--- src/rtl/uart_pkg.sv ---
// Shared definitions for the UART transmit controller.
//   - tx_state_e   : controller state enumeration
//   - SIZE_*       : encoding of the Size input (data bits per frame)
//   - frame_cfg_t  : per-frame configuration captured when a word is loaded
//   - BAUD_W_DEF   : default width of the baud divisor
package uart_pkg;

  localparam int unsigned BAUD_W_DEF = 16;
  localparam int unsigned SIZE_W     = 2;
  localparam int unsigned BITCNT_W   = 3;
  localparam int unsigned DATA_W     = 8;

  // Size encoding: number of data bits is code + 5
  localparam logic [SIZE_W-1:0] SIZE_5 = 2'd0;
  localparam logic [SIZE_W-1:0] SIZE_6 = 2'd1;
  localparam logic [SIZE_W-1:0] SIZE_7 = 2'd2;
  localparam logic [SIZE_W-1:0] SIZE_8 = 2'd3;

  typedef enum logic [2:0] {
    ST_IDLE   = 3'd0,
    ST_LOAD   = 3'd1,
    ST_START  = 3'd2,
    ST_DATA   = 3'd3,
    ST_PARITY = 3'd4,
    ST_STOP   = 3'd5
  } tx_state_e;

  typedef struct packed {
    logic [SIZE_W-1:0] size;
    logic              parity_en;
    logic              parity_odd;
    logic              two_stop;
  } frame_cfg_t;

  // Index of the last data bit sent for a given Size code
  function automatic logic [BITCNT_W-1:0] last_bit_idx(input logic [SIZE_W-1:0] size);
    case (size)
      SIZE_5:  return 3'd4;
      SIZE_6:  return 3'd5;
      SIZE_7:  return 3'd6;
      SIZE_8:  return 3'd7;
      default: return 3'd7;
    endcase
  endfunction

endpackage

--- src/rtl/uart_bit_timer.sv ---
// Bit-period timer for the UART transmitter.
// Loads (period - 1) on load and counts down to zero, then holds.
//   clk, rst       : clock, synchronous active-high reset
//   load           : start a new bit period
//   period_m1      : cycles per bit minus one
//   bit_end_c      : current cycle is the last cycle of the bit
//   bit_penult_c   : current cycle is the second-to-last cycle of the bit
module uart_bit_timer
  import uart_pkg::*;
#(
  parameter int unsigned BAUD_W = BAUD_W_DEF
) (
  input  logic              clk,
  input  logic              rst,
  input  logic              load,
  input  logic [BAUD_W-1:0] period_m1,
  output logic              bit_end_c,
  output logic              bit_penult_c
);

  logic [BAUD_W-1:0] cnt_q;

  // Down-counter; parks at zero between bits
  always_ff @(posedge clk) begin
    if (rst) begin
      cnt_q <= '0;
    end else if (load) begin
      cnt_q <= period_m1;
    end else if (cnt_q != '0) begin
      cnt_q <= cnt_q - BAUD_W'(1);
    end
  end

  assign bit_end_c    = (cnt_q == '0);
  assign bit_penult_c = (cnt_q == BAUD_W'(1));

endmodule

--- src/rtl/uart_tx_ctrl.sv ---
// UART transmit controller: pops words from a TX FIFO and serialises them
// as start / 5..8 data bits (LSB first) / optional parity / 1 or 2 stop bits.
//   Clock, Reset        : clock, synchronous active-high reset
//   Enable              : transmitter enable (checked between frames only)
//   BaudDiv             : clock cycles per bit (0 and 1 behave as 2)
//   Size                : data bits code, 0..3 -> 5..8
//   ParityEn, ParityOdd : parity enable, odd/even select
//   TwoStop             : two stop bits when set
//   FifoEmpty, FifoData : TX FIFO status and head word (bit 8 ignored)
//   FifoRead            : registered pop strobe, high only in LOAD
//   Tx                  : registered serial line, idles high
//   Busy                : high in every state except IDLE
//   FrameDone           : high during the final cycle of the last stop bit
module uart_tx_ctrl
  import uart_pkg::*;
#(
  parameter int unsigned BAUD_W = BAUD_W_DEF
) (
  input  logic              Clock,
  input  logic              Reset,
  input  logic              Enable,
  input  logic [BAUD_W-1:0] BaudDiv,
  input  logic [1:0]        Size,
  input  logic              ParityEn,
  input  logic              ParityOdd,
  input  logic              TwoStop,
  input  logic              FifoEmpty,
  input  logic [8:0]        FifoData,
  output logic              FifoRead,
  output logic              Tx,
  output logic              Busy,
  output logic              FrameDone
);

  tx_state_e             state_q;
  logic [DATA_W-1:0]     shift_q;
  logic [BITCNT_W-1:0]   bit_idx_q;
  logic                  par_q;
  logic                  stop_left_q;
  frame_cfg_t            cfg_q;
  logic [BAUD_W-1:0]     baud_q;

  logic                  tmr_load_c;
  logic [BAUD_W-1:0]     tmr_period_c;
  logic                  bit_end_c;
  logic                  bit_penult_c;
  logic                  start_frame_c;

  // Only the low byte of the FIFO word is transmitted
  logic                  unused_fifo_msb;
  assign unused_fifo_msb = FifoData[8];

  // Cycles per bit minus one, with divisors below 2 clamped to 2
  function automatic logic [BAUD_W-1:0] period_m1(input logic [BAUD_W-1:0] div);
    return (div < BAUD_W'(2)) ? BAUD_W'(1) : div - BAUD_W'(1);
  endfunction

  assign start_frame_c = Enable & ~FifoEmpty;

  // The divisor is latched at the end of LOAD, so START takes it straight from the port
  assign tmr_period_c = period_m1((state_q == ST_LOAD) ? BaudDiv : baud_q);

  // Restart the timer at every bit boundary inside a frame
  always_comb begin
    tmr_load_c = 1'b0;
    case (state_q)
      ST_LOAD:                      tmr_load_c = 1'b1;
      ST_START, ST_DATA, ST_PARITY: tmr_load_c = bit_end_c;
      ST_STOP:                      tmr_load_c = bit_end_c & stop_left_q;
      default:                      tmr_load_c = 1'b0;
    endcase
  end

  uart_bit_timer #(
    .BAUD_W (BAUD_W)
  ) u_bit_timer (
    .clk          (Clock),
    .rst          (Reset),
    .load         (tmr_load_c),
    .period_m1    (tmr_period_c),
    .bit_end_c    (bit_end_c),
    .bit_penult_c (bit_penult_c)
  );

  // Frame sequencer with registered line, strobe and status outputs
  always_ff @(posedge Clock) begin
    if (Reset) begin
      state_q     <= ST_IDLE;
      shift_q     <= '0;
      bit_idx_q   <= '0;
      par_q       <= 1'b0;
      stop_left_q <= 1'b0;
      cfg_q       <= '0;
      baud_q      <= '0;
      Tx          <= 1'b1;
      FifoRead    <= 1'b0;
      Busy        <= 1'b0;
      FrameDone   <= 1'b0;
    end else begin
      FifoRead  <= 1'b0;
      FrameDone <= 1'b0;
      case (state_q)
        ST_IDLE: begin
          Tx <= 1'b1;
          if (start_frame_c) begin
            state_q  <= ST_LOAD;
            FifoRead <= 1'b1;
            Busy     <= 1'b1;
          end
        end

        ST_LOAD: begin
          shift_q          <= FifoData[DATA_W-1:0];
          cfg_q.size       <= Size;
          cfg_q.parity_en  <= ParityEn;
          cfg_q.parity_odd <= ParityOdd;
          cfg_q.two_stop   <= TwoStop;
          baud_q           <= BaudDiv;
          bit_idx_q        <= '0;
          par_q            <= 1'b0;
          stop_left_q      <= 1'b0;
          Tx               <= 1'b0;
          state_q          <= ST_START;
        end

        ST_START: begin
          if (bit_end_c) begin
            Tx        <= shift_q[0];
            par_q     <= shift_q[0];
            shift_q   <= {1'b0, shift_q[DATA_W-1:1]};
            bit_idx_q <= '0;
            state_q   <= ST_DATA;
          end
        end

        ST_DATA: begin
          if (bit_end_c) begin
            if (bit_idx_q == last_bit_idx(cfg_q.size)) begin
              if (cfg_q.parity_en) begin
                Tx      <= par_q ^ cfg_q.parity_odd;
                state_q <= ST_PARITY;
              end else begin
                Tx          <= 1'b1;
                stop_left_q <= cfg_q.two_stop;
                state_q     <= ST_STOP;
              end
            end else begin
              Tx        <= shift_q[0];
              par_q     <= par_q ^ shift_q[0];
              shift_q   <= {1'b0, shift_q[DATA_W-1:1]};
              bit_idx_q <= bit_idx_q + BITCNT_W'(1);
            end
          end
        end

        ST_PARITY: begin
          if (bit_end_c) begin
            Tx          <= 1'b1;
            stop_left_q <= cfg_q.two_stop;
            state_q     <= ST_STOP;
          end
        end

        ST_STOP: begin
          // Raise FrameDone so it lines up with the final stop cycle
          if (bit_penult_c && !stop_left_q) begin
            FrameDone <= 1'b1;
          end
          if (bit_end_c) begin
            if (stop_left_q) begin
              stop_left_q <= 1'b0;
            end else if (start_frame_c) begin
              state_q  <= ST_LOAD;
              FifoRead <= 1'b1;
            end else begin
              state_q <= ST_IDLE;
              Busy    <= 1'b0;
            end
          end
        end

        default: begin
          state_q <= ST_IDLE;
          Tx      <= 1'b1;
          Busy    <= 1'b0;
        end
      endcase
    end
  end

endmodule

--- config.mk ---
export PLATFORM = ihp-sg13g2
export DESIGN_NAME = uart_tx_ctrl
export DESIGN_NICKNAME = d
export VERILOG_FILES = /design/src/rtl/uart_pkg.sv /design/src/rtl/uart_bit_timer.sv /design/src/rtl/uart_tx_ctrl.sv
export SDC_FILE = /design/constraint.sdc
export NUM_CORES = 1
export LEC_CHECK = 0
export BUFFER_PORTS_ARGS = -buffer_cell sg13g2_buf_2
export CORE_MARGIN = 25
export CORE_UTILIZATION = 60
export DETAILED_ROUTE_END_ITERATION = 6
export PLACE_DENSITY = 0.93
export RECOVER_POWER = 100
export SYNTH_ARGS = -nofsm -noshare
export SYNTH_HDL_FRONTEND = slang
export SYNTH_SLANG_ARGS = --single-unit
--- constraint.sdc ---
create_clock -name Clock -period 2.9 [get_ports Clock]
set_input_delay 0.87 -clock Clock [delete_from_list [all_inputs] [get_ports Clock]]
set_output_delay 0.87 -clock Clock [all_outputs]
set_load 0.03 [all_outputs]
==> results.py <==
metrics = {
    "status": {
        "status": "finished, violations left",
        "violations": "fanout limit",
    },
    "power_and_ir_drop": {
        "p_sw_mw": 1.17,
        "p_seq_share_pct": 41.8,
        "power_frac_comb_pct": 39.5,
        "p_int_mw": 2.35,
        "ir_drop_uv": 7430,
        "power_density_nw_per_um2": 467,
        "finalPower_mw": 3.52,
        "leakage_nw": 231,
        "clkPwrFrac_pct": 18.7,
        "p_sw_share_pct": 33.2,
    },
    "global_routing": {
        "antenna_found_initial": 0,
        "overflow": 0,
        "grtUsageTotal_pct": 7.39,
        "grt_pass1_vias": 3358,
        "grt_max_degree": 17,
        "grt_pass1_wl_mm": 19.9,
    },
    "yosys": {
        "synth_area_um2": 6500,
        "yosysTopAreaCell": "dfrbpq_1",
        "seq_area_frac_synth_pct": 42.9,
        "postSynthCellCount": 437,
        "ys.flop_type": "dfrbpq_1",
        "syn_area_per_cell_um2": 14.9,
        "yosysUniqueCellTypes": 34,
        "synth_area_leaders": "dfrbpq_1 (43%), a21oi_1 (7.1%), nand2_1 (6.3%), mux2_1 (4.7%), nor2_1 (4.7%)",
        "yosys_warnings": 1,
        "synth-seq-cells": 57,
        "synth_top_area_share_pct": 42.9,
    },
    "critical_path": {
        "critPathTopFamily": "simple AND/OR/NAND/NOR gates",
        "path_max_fanout": 5,
        "crit_type": "primary input to flop",
        "crit_slowest_cell": "a22oi_1",
        "critical_path.max_stage_delay_ns": 0.29,
        "crit_path_start_kind": "primary input",
        "crit_path_cell_trace": "buf_1, or4_1, nor3_1, a22oi_1, nor3_1, xor2_1, a221oi_1, o21ai_1",
        "critPathLaunch": "BaudDiv[4]",
        "crit_required_ns": 3.11,
        "cp_common_cell": "nor3_1",
        "worst_r2r_startpoint": "state_q[0]",
        "worstPathArrival_ns": 2.30,
        "endpoint_kind": "flop",
        "cp_num_buf_inv": 1,
    },
    "cts": {
        "clockBufferDepth": 2,
        "cts_max_level": 4,
        "post_cts.repair.setup_buffers": 0,
        "cts_tree": "built",
        "cts_sinks": 57,
        "insertion_delay_ns": 0.33,
        "cts_buffers": 17,
        "path_clk_slew_ns": 0.03,
        "hold_buffers": 0,
        "clockRootBuffer": "buf_4",
        "post_cts_resized": 0,
    },
    "cells_and_area": {
        "n_antenna_cell": 0,
        "area_growth_syn_to_layout_pct": 15.8,
        "nets": 578,
        "ff_latch_area_um2": 2790,
        "multi_input_area_um2": 3330,
        "drive_above_1_share_pct": 9.29,
        "nFillCells": 483,
    },
    "floorplan": {
        "rows": 27,
        "pin_count": 38,
        "die_x_um": 154,
        "nWellTaps": 0,
        "die_y_um": 154,
        "start_util_pct": 61.7,
        "coreArea_um2": 10500,
        "fp.dieArea_um2": 23700,
    },
    "routing": {
        "wl_metal3_mm": 5.35,
        "ant_nets": 0,
        "drt-pass1-iter-count": 4,
        "wl_metal2_mm": 6.26,
        "wire_per_inst_um": 22.3,
        "vias_per_cell": 5.98,
        "highest_layer": "Metal4",
        "dr.first_iter.drc_count": 214,
        "drc": 0,
        "vias": 3283,
        "wl_metal4_um": 620,
        "routed_wl_mm": 12.2,
    },
    "timing": {
        "fmaxAchievable_mhz": 478,
        "drv_fanout": 1,
        "finClkSkew_ns": 0.00538,
        "max_slew.worst_pin.slew_ns": 0.394,
        "finalCritPeriodShare_pct": 72.1,
        "final_hold_viol_count": 0,
        "setup_viol": 0,
        "grt_setup_unrepaired": "no",
        "setup_tns_ns": 0,
        "finalCriticalPeriod_ns": 2.09,
        "finalMaxSlewViolations": 0,
        "slew_headroom_pct": 84.3,
    },
    "place": {
        "gp_congestion": 0.519,
        "hpwl_mm": 9.64,
        "portBuffers": 36,
    },
    "worst_hold_path": {
        "min_path_type": "flop to flop",
        "hold_start": "Busy",
    },
    "run": {
        "maxCapViolCount": 0,
    },
}
sequential cells by signal (all words and copies together) (netlist names), 3 cells and up:
signal / count
baud_q: 16
bit_idx_q: 3
cfg_q: 5
shift_q: 8
state_q: 3
u_bit_timer.cnt_q: 16
kinds of logic (layout without fill, tap and decap cells):
logic type / count (synthesis) / in the layout / share of synthesized area (%)
AOI/OAI and AO/OA: 100 / 100 / 15.1
xor gates and xnor gates: 26 / 26 / 5.80
buffers and inverters: 41 / 97 / 5.44
DFF: 57 / 57 / 42.9
muxes: 17 / 17 / 4.74
other: 1 / 57 / 0.112
and+or+nand+nor: 195 / 195 / 25.9
metrics by stage:
| stage | setup WS [ns] | util [%] | hold slack (ns) | std cells | instance area, µm² |
|---|---|---|---|---|---|
| after floorplan | 0.875 | - | 0.272 | 493 | 6910 |
| after global placement | 0.594 | 67.7 | 0.281 | 525 | 7130 |
| after detailed placement | 0.529 | 67.7 | 0.284 | 525 | 7130 |
| after CTS | 0.881 | 71.7 | 0.293 | 549 | 7560 |
| after global routing | 0.706 | 71.5 | 0.309 | 549 | 7530 |
| final | 0.808 | 71.5 | 0.288 | 549 | 7530 |
layout make-up:
class | instances | area share, %
Multi-Input combinational cell | 338 | 44.3
Tie cell | 57 | 5.49
Inverter | 13 | 0.940
Clock inverter | 7 | 0.506
Clock buffer | 17 | 5.20
Timing Repair Buffer | 60 | 6.50
Sequential cell | 57 | 37.1
final timing paths:
check	endpoint	slack, ns	cells after the start
min	Busy	0.29	2
max	u_bit_timer.cnt_q[10]	0.81	8
max reg2reg	u_bit_timer.cnt_q[15]	0.98	9
min reg2reg	Busy	0.29	2
worst reg2reg max path, stage by stage (launching register included):
cell and delay, ns:
dfrbpq_1 0.21, buf_1 0.15, nor2b_1 0.28, nand2_1 0.23, buf_1 0.21, buf_1 0.20, mux2_1 0.24, o21ai_1 0.09
o21ai_1 0.09, and2_1 0.10
synthesized netlist by cell type, types with 2 or more instances:
master	instances
dfrbpq_1	57
nand2_1	56
a21oi_1	51
nor2_1	42
o21ai_1	28
nand3_1	18
mux2_1	17
nor3_1	16
xnor2_1	16
nor2b_1	15
buf_1	13
inv_1	13
and2_1	10
xor2_1	10
nor4_1	9
a22oi_1	8
a221oi_1	7
buf_2	7
buf_4	7
a21o_1	6
nand2b_1	6
or2_1	5
nand2_2	3
nand4_1	3
or4_1	3
and4_1	2
or3_2	2
per-layer routing:
metal / vias to the layer above / global-route usage [%]
Metal1: 1721 / -
Metal2: 1443 / 18.8
Metal3: 119 / 11.5
Metal4: 0 / 0.0384
Metal5: - / 0
placed cells by master, fill, tap and decap left out, drive strengths merged:
cell type and count:
buf 77, or2 6, nand2b 6, xnor2 16, or4 3, nor2 42, a221oi 7, a22oi 8
and4 2, xor2 10, a21o 6, dfrbpq 57, nand2 59, or3 3, o21ai 28, and3 1
nand4 3, nand3 18, and2 10, a21oi 51, mux2 17, nor2b 16, tiehi 57, inv 20
nor3 16, nor4 10
power by group through the flow:
| stage | sequential, mW | clock [mW] | combinational (mW) |
|---|---|---|---|
| floorplan | 1.45 | 0 | 1.14 |
| global placement | 1.47 | 0 | 1.33 |
| detailed placement | 1.48 | 0 | 1.37 |
| CTS | 1.47 | 0.671 | 1.38 |
| global route | 1.49 | 0.711 | 1.55 |
| finish | 1.47 | 0.659 | 1.39 |
Note: power is estimated with default switching activity, not from simulation.
